### config.mk
export PLATFORM = asap7
export DESIGN_NAME = serial_adder_flat
export DESIGN_NICKNAME = d
export VERILOG_FILES = /design/src/rtl/serial_adder_pkg.sv /design/src/rtl/serial_adder_if.sv /design/src/rtl/serial_adder_full_adder_bit.sv /design/src/rtl/serial_adder.sv /design/src/flat_wrapper.sv
export SDC_FILE = /design/constraint.sdc
export NUM_CORES = 1
export LEC_CHECK = 0
export BUFFER_PORTS_ARGS = -buffer_cell BUFx2_ASAP7_75t_R
export CORE_MARGIN = 0.75
export CORE_UTILIZATION = 30
export CORNER = TC
export DETAILED_ROUTE_END_ITERATION = 10
export GPL_TIMING_DRIVEN = 0
export PLACE_DENSITY = 0.5
export SYNTH_ARGS = -nofsm -noshare
export SYNTH_HDL_FRONTEND = slang
export SYNTH_SLANG_ARGS = --single-unit
export TNS_END_PERCENT = 100
### constraint.sdc
# times in ps, capacitances in fF
create_clock -name clk -period 285 [get_ports clk]
set_clock_uncertainty 15 [all_clocks]
set_input_delay 57 -clock clk [delete_from_list [all_inputs] [get_ports clk]]
set_output_delay 57 -clock clk [all_outputs]
set_load 1 [all_outputs]
### src/rtl/serial_adder_pkg.sv
// serial_adder shared constants and types.
// Counter width follows clog2 of the operand width.
package serial_adder_pkg;

  localparam int DEFAULT_WIDTH = 4;

  function automatic int cnt_width(input int w);
    return (w > 2) ? $clog2(w) : 1;
  endfunction

  localparam int DEFAULT_CNT_W = cnt_width(DEFAULT_WIDTH);

  typedef logic [DEFAULT_CNT_W-1:0] cnt_t;

endpackage

### src/rtl/serial_adder_if.sv
// serial_adder operand/result bundle.
// The master drives operands; the slave returns sum, carry and done.
interface serial_adder_if
  import serial_adder_pkg::*;
#(
  parameter int WIDTH = DEFAULT_WIDTH
);

  logic [WIDTH-1:0] in_a;
  logic [WIDTH-1:0] in_b;
  logic [WIDTH-1:0] sum_out;
  logic             carry_out;
  logic             done;

  modport master (
    output in_a,
    output in_b,
    input  sum_out,
    input  carry_out,
    input  done
  );

  modport slave (
    input  in_a,
    input  in_b,
    output sum_out,
    output carry_out,
    output done
  );

endinterface

### src/rtl/serial_adder_full_adder_bit.sv
// Single-bit full adder cell.
// Purely combinational.
module full_adder_bit (
  input  logic a,
  input  logic b,
  input  logic cin,
  output logic s,
  output logic cout
);

  assign s    = a ^ b ^ cin;
  assign cout = (a & b) | (cin & (a ^ b));

endmodule

### src/rtl/serial_adder.sv
// Bit-serial adder, LSB first, one bit per clock.
// Results commit once per WIDTH-cycle frame.
module serial_adder
  import serial_adder_pkg::*;
#(
  parameter int WIDTH = DEFAULT_WIDTH
) (
  input  logic         clk,
  input  logic         rst,
  serial_adder_if.slave bus
);

  localparam int            CW   = cnt_width(WIDTH);
  localparam logic [CW-1:0] LAST = CW'(WIDTH - 1);
  localparam logic [CW-1:0] ONE  = CW'(1);

  logic [CW-1:0]    cnt_q, cnt_d;
  logic [WIDTH-1:0] sa_q, sa_d;
  logic [WIDTH-1:0] sb_q, sb_d;
  logic [WIDTH-2:0] ps_q, ps_d;
  logic [WIDTH-1:0] sum_q, sum_d;
  logic             c_q, c_d;
  logic             co_q, co_d;
  logic             done_q, done_d;

  logic             load;
  logic             last;
  logic             fa_a, fa_b, fa_ci;
  logic             fa_s, fa_co;
  logic [WIDTH-1:0] ps_full;

  assign load = (cnt_q == '0);
  assign last = (cnt_q == LAST);

  // Bit 0 comes straight from the operands on the load edge.
  assign fa_a  = load ? bus.in_a[0] : sa_q[0];
  assign fa_b  = load ? bus.in_b[0] : sb_q[0];
  assign fa_ci = load ? 1'b0 : c_q;

  full_adder_bit u_fa (
    .a    (fa_a),
    .b    (fa_b),
    .cin  (fa_ci),
    .s    (fa_s),
    .cout (fa_co)
  );

  assign ps_full = {fa_s, ps_q};

  always_comb begin
    cnt_d  = last ? '0 : cnt_q + ONE;
    sa_d   = load ? (bus.in_a >> 1) : (sa_q >> 1);
    sb_d   = load ? (bus.in_b >> 1) : (sb_q >> 1);
    ps_d   = ps_full[WIDTH-1:1];
    c_d    = fa_co;
    sum_d  = sum_q;
    co_d   = co_q;
    done_d = last;
    if (last) begin
      sum_d = ps_full;
      co_d  = fa_co;
    end
  end

  always_ff @(posedge clk or negedge rst) begin
    if (!rst) begin
      cnt_q  <= '0;
      sa_q   <= '0;
      sb_q   <= '0;
      ps_q   <= '0;
      c_q    <= 1'b0;
      sum_q  <= '0;
      co_q   <= 1'b0;
      done_q <= 1'b0;
    end else begin
      cnt_q  <= cnt_d;
      sa_q   <= sa_d;
      sb_q   <= sb_d;
      ps_q   <= ps_d;
      c_q    <= c_d;
      sum_q  <= sum_d;
      co_q   <= co_d;
      done_q <= done_d;
    end
  end

  assign bus.sum_out   = sum_q;
  assign bus.carry_out = co_q;
  assign bus.done      = done_q;

endmodule

### src/flat_wrapper.sv
// flat-port wrapper written by rule: the top's interface ports become plain ports
module serial_adder_flat import serial_adder_pkg::*;
#(
  parameter int WIDTH = DEFAULT_WIDTH
)
  (clk, rst, bus_in_a, bus_in_b, bus_sum_out, bus_carry_out, bus_done);
  serial_adder_if #(.WIDTH(WIDTH)) bus_i ();
  input  logic clk;
  input  logic rst;
  input wire logic [$bits(bus_i.in_a)-1:0] bus_in_a;
  input wire logic [$bits(bus_i.in_b)-1:0] bus_in_b;
  output wire logic [$bits(bus_i.sum_out)-1:0] bus_sum_out;
  output wire logic [$bits(bus_i.carry_out)-1:0] bus_carry_out;
  output wire logic [$bits(bus_i.done)-1:0] bus_done;
  assign bus_i.in_a = bus_in_a;
  assign bus_i.in_b = bus_in_b;
  assign bus_sum_out = bus_i.sum_out;
  assign bus_carry_out = bus_i.carry_out;
  assign bus_done = bus_i.done;
  serial_adder #(.WIDTH(WIDTH)) u_core (.clk(clk), .rst(rst), .bus(bus_i));
endmodule
Word-level counts from Yosys, hierarchy flattened
Index checks and enable logic that the tools add are counted.
W data, S select, Z words.
{"block": "word_totals", "output_inout_bits": 6, "register_bits": 20, "word_cells": 22, "input_bits": 10}
{"block": "op_classes", "n_reduce_logical": 1, "n_mux": 6, "eq_ne": 1, "bitwise": 5, "addsub": 1}
{"cell": "$mux W3", "n": 2}
{"cell": "$mux W1", "n": 3}
{"cell": "$add A2 B1 Y2 const B", "n": 1}
{"cell": "$and A1 B1 Y1", "n": 2}
{"cell": "$eq A2 B2 Y1 const B", "n": 1}
{"cell": "$logic_not A2 Y1", "n": 1}
{"cell": "$mux W2", "n": 1}
{"cell": "$xor A1 B1 Y1", "n": 2}
{"cell": "$or A1 B1 Y1", "n": 1}

Logic depth before layout (Yosys ltp)
Gate-level depths: netlist (run 1).
{"block": "depth", "ltp_word": 5, "mapped_depth": 7, "mapped_depth_nobuf": 6}

Hierarchy
A second synthesis (run 1) with hierarchy kept.
{"block": "hier_totals", "hier_cells": 61, "area_unflattened_um2": 10.804}
{"module": "serial_adder", "cells_each": 58, "instances": 1, "seq_area_each_um2": 6.823, "area_each_um2": 10.454}
{"module": "full_adder_bit", "cells_each": 3, "instances": 1, "seq_area_each_um2": 0.000, "area_each_um2": 0.350}

Least setup slack after synthesis (run 1)
No wires, ideal clock.
{"block": "synth_path", "kind": "reg2reg", "from": "reg u_core.cnt_q[0]", "to": "reg u_core.sum_q[3] (netlist: u_core.bus.sum_out[3])", "synth_period_minus_slack_ps": 257.4, "arrival_ps": 223.6, "stages_incl_launch_ff": 7, "setup_ps": 18.9, "path_slack_ps": 27.6, "required_time_ps": 251.1, "n_path_buf": 2, "path_cell_list": "DFFASRHQNx1 -> BUFx6f -> NAND2x2 -> BUFx6f -> AO21x1 -> FAx1 -> AO21x2"}
{"block": "synth_between", "elab_chain_cells": 4, "elab_cells_between_ends": 7, "classes_between": "eq/ne: 1; mux: 3; bitwise: 2; reduce/logical: 1"}
{"element": "start, declared", "line": "serial_adder.sv:17", "rtl": "logic [CW-1:0] cnt_q, cnt_d;"}
{"element": "start signal, assigned", "line": "serial_adder.sv:76", "rtl": "cnt_q <= cnt_d;"}
{"element": "$logic_not A2 Y1 *", "line": "serial_adder.sv:32", "rtl": "assign load = (cnt_q == '0);"}
{"element": "$mux W1 (on tied branches)", "line": "serial_adder.sv:36, serial_adder.sv:37"}
{"element": "$xor A1 B1 Y1", "line": "serial_adder_full_adder_bit.sv:11", "rtl": "assign s = a ^ b ^ cin;"}
{"element": "$xor A1 B1 Y1 *", "line": "serial_adder_full_adder_bit.sv:11"}
{"element": "named net u_core.fa_s", "line": "serial_adder.sv:29", "rtl": "logic fa_s, fa_co;"}
{"element": "end signal, assigned", "line": "serial_adder.sv:81", "rtl": "sum_q <= sum_d;"}
{"element": "end, declared", "line": "serial_adder.sv:21", "rtl": "logic [WIDTH-1:0] sum_q, sum_d;"}
Mark *: on every way through the listed nets, which the timed path passes. The rest lies on a longest branch.
A chain may end at the register's enable or synchronous reset.

Worst setup path in the final report (run 1)
Same ends and word-level chain as after synthesis.

==> results by group, run 1 <==
Clock tree
  – Sink Count: 18
  – Resize count post-CTS: 0
  – TritonCTS clock tree: built
  – Worst-path clk slew: 29 ps
  – # hold bufs at CTS: 0
  – Clock buffer depth: 2
  – Clock root buffer: BUFx2
  – Num CTS Buffers: 3
  – Skew-Pair Late Insertion Delay: 44 ps
  – Setup bufs post-CTS: 0
  – H-tree levels: 1

Floorplanning
  – Chip height: 7.45 µm
  – IO Count: 16
  – Initial core utilization: 0.316
  – Std-Cell Rows: 21
  – Die Wd: 7.45 µm
  – Die area: 55.5 µm²
  – Core Region: 33.7 µm²

STA
  – Setup_tns: 0 ps
  – Slew at the pin closest to its max-slew limit: 78.1 ps
  – Hold slack: -0.235 ps
  – Final setup vio count: 0
  – Minimum clock period: 274 ps
  – Pins over their slew limit: 0
  – Final hold violations: 2
  – Worst setup margin: 10.6 ps
  – Fmax achieved: 3.64 GHz
  – Final period utilization: 0.963
  – Slew Limit Headroom: 0.756
  – RSZ-0062 raised after global routing: false

GRT
  – Busiest grt layer: M3
  – Total GRT Usage: 0.0357
  – Vias in the first global route: 607
  – M2 Track Usage GR: 0.0666
  – First-pass GRT wire length: 244 µm
  – M3 usage: 0.0723
  – Pin count of the biggest net entering global routing: 19
  – M4 usage: 0.0177
  – Grt ovf: 0

Logic synthesis
  – Main synth FF type: DFFASRHQNx1
  – Post-Syn Area: 10.6 µm²
  – Syn avg cell area: 0.180 µm²
  – Area leader, netlist: DFFASRHQNx1
  – Synth warn: 1
  – Synth cell count leaders: DFFASRHQNx1 (18), INVx1 (8), OA21x2 (8), NAND2x1 (7)
  – Yosys reg bits: 18
  – Distinct cells, synth: 15
  – Syn Inst Count: 59
  – Async SR Flop Fraction: 1.00
  – Seq/Total Area, Yosys: 0.642
  – Most common cell in the netlist: DFFASRHQNx1
  – Largest cells by area after synthesis: DFFASRHQNx1 (64%), OA21x2 (7.7%), NAND2x1 (5.8%)
  – Post-synth top area share: 0.642

Placed design
  – Post-DP Area: 13.7 µm²
  – Detailed Place HPWL: 106 µm
  – Post-place setup slack: 14.9 ps
  – Port Buf Inserts: 15
  – Placed cell count: 133
  – GP Congestion: 0.479

Detailed routing
  – Total iterations of the first detailed-routing run: 2
  – Routed length on M2: 52 µm
  – DR WL/cell: 0.985 µm
  – Initial detailed-routing violation count: 10
  – DRC Markers: 0
  – Vias/cell: 4.31
  – Routed via count: 591
  – Routed wl M4: 10 µm
  – Routed Wire Length: 135 µm
  – M3 Wirelength: 66 µm
  – Post-route antenna net violation count: 0

Setup path
  – Worst setup path category: flop to flop
  – Cell Chain, Critical Path: BUFx6f > NAND2x2 > BUFx6f > AO21x1 > FAx1 > AO21x2
  – Most frequent CP cell: BUFx6f
  – Crit end category: flop
  – Max incr delay on CP: 69 ps
  – Arrival @ worst endpoint: 286 ps
  – Top delay family on crit path: flip-flops
  – Req. time, crit path: 297 ps
  – Crit Path Max Fanout: 10
  – Startpoint types: flop
  – Worst path bufs/invs: 2
  – CP max stage cell: DFFASRHQNx1

Cells and area
  – Synth-to-layout area growth: 31.7%
  – Finished Cell Area: 14.0 µm²
  – Final #Nets: 108
  – N_diodes: 0
  – Fin cells: 137
  – Share of cells above drive strength 1: 0.358

Run status
  – Status: finished with violations
  – Failing checks: negative hold slack

Pwr
  – Max IR drop VDD: 2.18 mV
  – Leak: 0.00874 µW
  – Power Density: 8630 mW/mm²

Job
  – Number of max-cap violations: 0

Worst hold path
  – Hold WC Path Type: primary input to async pin
[cell type report]
cell class                 instances  area [µm²]
buffer                             3       0.437
clock buffer                       3       0.219
fill                             184        19.7
inverter                           8       0.350
multi-input combinational         29        2.97
sequential                        18        6.82
tap                               42        1.22
tie                               18       0.787
timing repair buffer              16        1.18
[sequential cells by signal, summed over array words and instances (netlist names)]
signal and cells:
u_core.bus.carry_out 1, u_core.bus.done 1, u_core.bus.sum_out 4, u_core.c_q 1
u_core.cnt_q 2, u_core.ps_q 3, u_core.sa_q 3, u_core.sb_q 3
[metrics by stage]
step                 util  total power, µW  hold WS (ps)
floorplan               -             82.5          20.8
global placement    0.406             90.3          34.3
detailed placement  0.406             90.3          34.4
CTS                 0.413              122          1.26
global route        0.416              127          1.14
finish              0.416              121        -0.235
[cell usage in the layout, fill, tap and decap left out]
master / Yosys / routed
AND3x1: 2 / 2
AO21x1: 3 / 3
AO21x2: 1 / 1
BUFx2: 0 / 18
BUFx3: 0 / 1
BUFx6f: 3 / 3
DFFASRHQNx1: 18 / 18
FAx1: 1 / 1
INVx1: 8 / 8
NAND2x1: 7 / 7
NAND2x2: 1 / 1
NOR2x1: 3 / 3
NOR2x2: 1 / 1
OA21x2: 8 / 8
OR3x1: 1 / 1
TIEHIx1: 1 / 18
XOR2x2: 1 / 1
[report_power, final]
part	internal, µW	switching (µW)
combinational	10.6	9.27
sequential	66.4	2.97
clock	11.0	20.6
[cell families after synthesis]
family          after synthesis  share of synthesized area
simple gates                 15                      0.134
fa+ha+maj                     1                     0.0192
compound gates               12                      0.111
buf+inv                      11                     0.0741
flops                        18                      0.642
other cells                   1                    0.00412
xor+xnor                      1                     0.0151
[routing by layer]
metal  up-vias  part of all wire
M1         232                 -
M2         318              0.39
M3          29              0.49
M4          12             0.074
M5           0             0.044
M6           0                 0
M7           -                 0
[path summary, 6_finish.rpt]
kind / slack (ps) / start / endpoint / cells after the start
worst max-delay path: 11 / u_core.cnt_q[0] / u_core.bus.sum_out[3] / 6
worst min-delay path: -0.2 / rst / u_core.sb_q[2] / 1
worst max register to register: 11 / u_core.cnt_q[0] / u_core.bus.sum_out[3] / 6
worst min register to register: 35 / u_core.cnt_q[0] / u_core.cnt_q[0] / 0
max in group asynchronous: 230 / rst / u_core.bus.sum_out[2] / 1
min in group clk: 9 / bus_in_b[3] / u_core.sb_q[2] / 2
(Power assumes the default switching activity.)
==> run 2: changes to the inputs <==
--- a/config.mk
+++ b/config.mk
@@ -11,7 +11,6 @@
 export CORNER = TC
 export DETAILED_ROUTE_END_ITERATION = 10
 export GPL_TIMING_DRIVEN = 0
-export PLACE_DENSITY = 0.5
 export SYNTH_ARGS = -nofsm -noshare
 export SYNTH_HDL_FRONTEND = slang
 export SYNTH_SLANG_ARGS = --single-unit
==> constraint.sdc (replaced) <==
# times in ps, capacitances in fF
create_clock -name clk -period 320 [get_ports clk]
set_clock_uncertainty 15 [all_clocks]
set_input_delay 64 -clock clk [delete_from_list [all_inputs] [get_ports clk]]
set_output_delay 64 -clock clk [all_outputs]
set_load 1 [all_outputs]
==> results by group, run 2 (same netlist as run 1, synthesis figures left out) <==
Detailed routing
  – Post-route antenna net violation count: 0 (unchanged)
  – Initial detailed-routing violation count: 4 (-6)
  – Vias/cell: 4.21 (-2.5%)
  – Routed via count: 572 (-3.2%)
  – Routed Wire Length: 137 µm (+1.5%)
  – Total iterations of the first detailed-routing run: 2 (unchanged)
  – DR WL/cell: 1.01 µm (+2.2%)
  – DRC Markers: 0 (unchanged)

Run status
  – Status: finished, final reports clean

Setup path
  – Startpoint types: flop
  – Cell Chain, Critical Path: BUFx6f > NAND2x2 > BUFx6f > AO21x1 > FAx1 > AO21x2
  – Most frequent CP cell: BUFx6f
  – Max incr delay on CP: 70 ps (about the same)
  – Crit end category: flop
  – Arrival @ worst endpoint: 293 ps (+7 ps)
  – CP max stage cell: DFFASRHQNx1
  – Req. time, crit path: 332 ps (+35 ps)
  – Crit Path Max Fanout: 10 (unchanged)
  – Worst setup path category: flop to flop

Worst hold path
  – Hold WC Path Type: primary input to async pin

Cells and area
  – Largest register FFs: 4 (unchanged)
  – Share of the core filled with cells: 0.413 (-0.00260)
  – N_diodes: 0 (unchanged)
  – Commonest cells after routing, fill and taps aside: BUFx2 (18), DFFASRHQNx1 (18), TIEHIx1 (18)
  – Share of cells above drive strength 1: 0.351 (-0.00683)
  – Final #Nets: 107 (-0.93%)
  – Synth-to-layout area growth: 30.9%
  – Fin cells: 136 (-0.73%)
  – Finished Cell Area: 13.9 µm² (-0.63%)
  – Layout filler cell count: 178 (-3.3%)

Clock tree
  – TritonCTS clock tree: built
  – # hold bufs at CTS: 0 (unchanged)
  – Clock root buffer: BUFx2
  – Sink Count: 18 (unchanged)
  – Resize count post-CTS: 0 (unchanged)
  – Setup bufs post-CTS: 0 (unchanged)
  – Num CTS Buffers: 3 (unchanged)
  – Worst-path clk slew: 29 ps (about the same)
  – Skew-Pair Late Insertion Delay: 44 ps (about the same)
  – H-tree levels: 1 (unchanged)
  – Clock buffer depth: 2 (unchanged)

Pwr
  – Leak: 0.00864 µW (-1.2%)
  – Power Density: 7700 mW/mm² (-11%)
  – Max IR drop VDD: 1.78 mV (-19%)

Floorplanning
  – Initial core utilization: 0.316 (unchanged)
  – Die Wd: 7.45 µm (unchanged)
  – Die area: 55.5 µm² (unchanged)
  – IO Count: 16 (unchanged)
  – Core Region: 33.7 µm² (unchanged)
  – Std-Cell Rows: 21 (unchanged)
  – Chip height: 7.45 µm (unchanged)

Placed design
  – Post-place setup slack: 44.7 ps (+29.8 ps)
  – Post-DP Area: 13.7 µm² (unchanged)
  – Port Buf Inserts: 15 (unchanged)
  – Detailed Place HPWL: 107 µm (+1.0%)
  – Placed cell count: 133 (unchanged)
  – GP Congestion: 0.480 (about the same)

Job
  – Number of max-cap violations: 0 (unchanged)

STA
  – Slew Limit Headroom: 0.757 (about the same)
  – Minimum clock period: 281 ps (+6.68 ps)
  – RSZ-0062 raised after global routing: false
  – Final setup vio count: 0 (unchanged)
  – Pins over their slew limit: 0 (unchanged)
  – Worst setup margin: 38.9 ps (+28.3 ps)
  – Final hold violations: 0 (-2)
  – Slew at the pin closest to its max-slew limit: 77.8 ps (-0.238 ps)
  – Final period utilization: 0.878 (-0.0844)
  – Setup_tns: 0 ps (unchanged)
  – Fmax achieved: 3.56 GHz (-2.4%)

GRT
  – Grt ovf: 0 (unchanged)
  – M3 usage: 0.0649 (-0.00746)
  – M4 usage: 0.0236 (+0.00589)
  – Busiest grt layer: M2
  – M2 Track Usage GR: 0.0698 (+0.00316)
  – Total GRT Usage: 0.0343 (-0.00133)
  – Vias in the first global route: 575 (-5.3%)
  – Pin count of the biggest net entering global routing: 19 (unchanged)
  – First-pass GRT wire length: 242 µm (-0.82%)
## run 2: changes by cell type in the layout (fill, tap and decap cells not counted)
cell,change
BUFx3,-1
## run 2: final cells by class
class / count / area (µm²) / area share
flip-flops and latches: 18 / 6.82 / 0.491
multi-input cells: 29 / 2.97 / 0.214
well taps: 42 / 1.22 / 0.0881
repair buffers: 15 / 1.09 / 0.0786
tie cells: 18 / 0.787 / 0.0566
plain buffers: 3 / 0.437 / 0.0314
inverters: 8 / 0.350 / 0.0252
clock buffers: 3 / 0.219 / 0.0157
## run 2: routing by layer
metal,vias up,wire length [µm]
M1,230,-
M2,310,56
M3,23,64
M4,9,10
M5,0,6
M6,0,0
M7,-,0
## run 2: worst paths after layout
path | from | to | slack, ps | cells after the start
worst min-delay path | rst | u_core.sa_q[1] | 9 | 1
max in group asynchronous | rst | u_core.ps_q[1] | 260 | 1
min in group clk | bus_in_a[3] | u_core.sa_q[2] | 16 | 2
worst max-delay path | u_core.cnt_q[0] | u_core.bus.sum_out[3] | 39 | 6
worst min register to register | u_core.cnt_q[0] | u_core.cnt_q[0] | 36 | 0
worst max register to register | u_core.cnt_q[0] | u_core.bus.sum_out[3] | 39 | 6
## run 2: worst max-delay path: cells and delay by family, from the launching register on
kind            cells  cell delay, ps
compound gates      2              54
fa+ha+maj           1              52
buf+inv             2              53
flops               1              70
simple gates        1              18
## run 2: through the flow
stage / hold slack (ps) / total power, µW
2_1_floorplan: 27.8 / 73.5
3_3_place_gp: 34.3 / 80.4
3_5_place_dp: 34.7 / 80.5
4_1_cts: 9.51 / 109
5_1_grt: 9.13 / 111
6_report: 9.06 / 107
## run 2: where the power goes
part           leakage, µW  switching [µW]  internal (µW)  total (µW)
Combinational      0.00524            8.20           8.74        17.0
Sequential         0.00320            2.61           59.1        61.8
Clock             0.000205            18.7           9.80        28.5
Total              0.00864            29.5           77.7         107
==> run 3: changes to the inputs <==
--- a/config.mk
+++ b/config.mk
@@ -11,6 +11,7 @@
 export CORNER = TC
 export DETAILED_ROUTE_END_ITERATION = 10
 export GPL_TIMING_DRIVEN = 0
+export PLACE_DENSITY_LB_ADDON = 0.3
 export SYNTH_ARGS = -nofsm -noshare
 export SYNTH_HDL_FRONTEND = slang
 export SYNTH_SLANG_ARGS = --single-unit
==> results by group, run 3 (same netlist as run 1, synthesis figures left out) <==
Run status
  – Status: finished, final reports clean

Setup path
  – CP max stage cell: DFFASRHQNx1
  – Max incr delay on CP: 69 ps (about the same)
  – Most frequent CP cell: BUFx6f
  – Top delay family on crit path: flip-flops
  – Crit Path Max Fanout: 10 (unchanged)
  – Startpoint types: flop
  – Arrival @ worst endpoint: 294 ps (about the same)
  – Crit end category: flop
  – Worst setup path category: flop to flop
  – Worst path bufs/invs: 2 (unchanged)
  – Cell Chain, Critical Path: BUFx6f > NAND2x2 > BUFx6f > AO21x1 > FAx1 > AO21x2
  – Req. time, crit path: 336 ps (+4 ps)

Floorplanning
  – Std-Cell Rows: 21 (unchanged)
  – Chip height: 7.45 µm (unchanged)
  – IO Count: 16 (unchanged)
  – Die area: 55.5 µm² (unchanged)
  – Die Wd: 7.45 µm (unchanged)
  – Initial core utilization: 0.316 (unchanged)
  – Core Region: 33.7 µm² (unchanged)

Detailed routing
  – Routed wl M4: 6 µm (-40%)
  – M3 Wirelength: 64 µm (unchanged)
  – DRC Markers: 0 (unchanged)
  – Routed Wire Length: 134 µm (-2.2%)
  – Initial detailed-routing violation count: 28 (+24)
  – Routed via count: 597 (+4.4%)
  – DR WL/cell: 0.978 µm (-2.9%)
  – Total iterations of the first detailed-routing run: 2 (unchanged)
  – Routed length on M2: 54 µm (-3.6%)
  – Vias/cell: 4.36 (+3.6%)
  – Post-route antenna net violation count: 0 (unchanged)

Clock tree
  – H-tree levels: 1 (unchanged)
  – Skew-Pair Late Insertion Delay: 45 ps (about the same)
  – Resize count post-CTS: 0 (unchanged)
  – TritonCTS clock tree: built
  – Num CTS Buffers: 3 (unchanged)
  – Clock buffer depth: 2 (unchanged)
  – Worst-path clk slew: 31 ps (about the same)
  – Sink Count: 18 (unchanged)
  – # hold bufs at CTS: 0 (unchanged)
  – Setup bufs post-CTS: 0 (unchanged)
  – Clock root buffer: BUFx2

Cells and area
  – Final #Nets: 107 (unchanged)
  – Layout filler cell count: 175 (-1.7%)
  – Share of cells above drive strength 1: 0.358 (+0.00683)
  – Share of the core filled with cells: 0.418 (+0.00520)
  – N_diodes: 0 (unchanged)
  – Largest register FFs: 4 (unchanged)
  – Commonest cells after routing, fill and taps aside: BUFx2 (18), DFFASRHQNx1 (18), TIEHIx1 (18)
  – Synth-to-layout area growth: 32.5%

Pwr
  – Leak: 0.00888 µW (+2.8%)
  – Power Density: 8430 mW/mm² (+9.4%)
  – Max IR drop VDD: 1.69 mV (-4.7%)

Placed design
  – GP Congestion: 0.479 (about the same)
  – Port Buf Inserts: 15 (unchanged)
  – Detailed Place HPWL: 106 µm (-1.1%)

GRT
  – First-pass GRT wire length: 232 µm (-4.1%)
  – Total GRT Usage: 0.0333 (-0.00104)
  – Grt ovf: 0 (unchanged)
  – Vias in the first global route: 567 (-1.4%)
  – Pin count of the biggest net entering global routing: 19 (unchanged)

Job
  – Number of max-cap violations: 0 (unchanged)

STA
  – Final period utilization: 0.867 (-0.0108)
  – Slew Limit Headroom: 0.760 (+0.00286)
  – Pins over their slew limit: 0 (unchanged)
  – Minimum clock period: 278 ps (-3.47 ps)
  – RSZ-0062 raised after global routing: false
  – Setup_tns: 0 ps (unchanged)
  – Final setup vio count: 0 (unchanged)
  – Slew at the pin closest to its max-slew limit: 76.9 ps (-0.915 ps)
  – Final hold violations: 0 (unchanged)
  – Fmax achieved: 3.60 GHz (+1.2%)

Worst hold path
  – Hold WC Path Type: primary input to async pin
-- run 3: changes by cell type in the layout (fill, tap and decap cells not counted) --
cell | before | now
BUFx8 | 0 | 1
-- run 3: worst register-to-register path: cells and delay by family (launching register included) --
kind                     cells  stage delay (ps)
flip-flops                   1               69
adder cells (fa/ha/maj)      1               55
AO/OA/AOI/OAI                2               55
buffers and inverters        2               53
AND/OR/NAND/NOR              1               19
-- run 3: metrics by stage --
stage	hold slack [ps]	setup slack, ps	area, µm²	total power [µW]	instances
detailed placement	34.7	42.1	13.7	80.6	133
CTS	7.43	37.2	14.1	120	137
global placement	34.3	38.1	13.7	80.4	133
finish	6.12	42.4	14.1	119	137
floorplan	27.8	62.6	11.4	73.5	76
global route	6.30	28.7	14.1	123	137
-- run 3: metal layers --
layer  vias up  track usage  share of wire
M7           -            0              0
M6           0            0              0
M5           0       0.0241          0.067
M4          12      0.00884          0.045
M3          26       0.0597           0.48
M2         328       0.0732           0.40
M1         231            -              -
-- run 3: area by class of cell --
cell class                 instances  area [µm²]  share of cell area
tie                               18       0.787              0.0559
inverter                           8       0.350              0.0248
tap                               42        1.22              0.0870
clock buffer                       4       0.394              0.0280
sequential                        18        6.82               0.484
timing repair buffer              15        1.09              0.0776
buffer                             3       0.437              0.0311
multi-input combinational         29        2.97               0.211
-- run 3: path summary, 6_finish.rpt --
| kind | endpoint | start | slack, ps | cells after the start |
|---|---|---|---|---|
| hold reg to reg | u_core.cnt_q[0] | u_core.cnt_q[0] | 34 | 0 |
| hold / removal | u_core.sa_q[0] | rst | 6 | 1 |
| min in group clk | u_core.sb_q[2] | bus_in_b[3] | 14 | 2 |
| setup / recovery | u_core.bus.sum_out[3] | u_core.cnt_q[0] | 42 | 6 |
| setup reg to reg | u_core.bus.sum_out[3] | u_core.cnt_q[0] | 42 | 6 |
| max in group asynchronous | u_core.bus.sum_out[1] | rst | 260 | 1 |
-- run 3: power breakdown --
part / internal [µW] / total (µW) / switching, µW / leakage (µW)
clock network: 20.1 / 40.0 / 19.8 / 0.000443
registers: 59.1 / 61.7 / 2.60 / 0.00320
logic: 8.74 / 17.0 / 8.23 / 0.00524
total: 88.0 / 119 / 30.7 / 0.00888
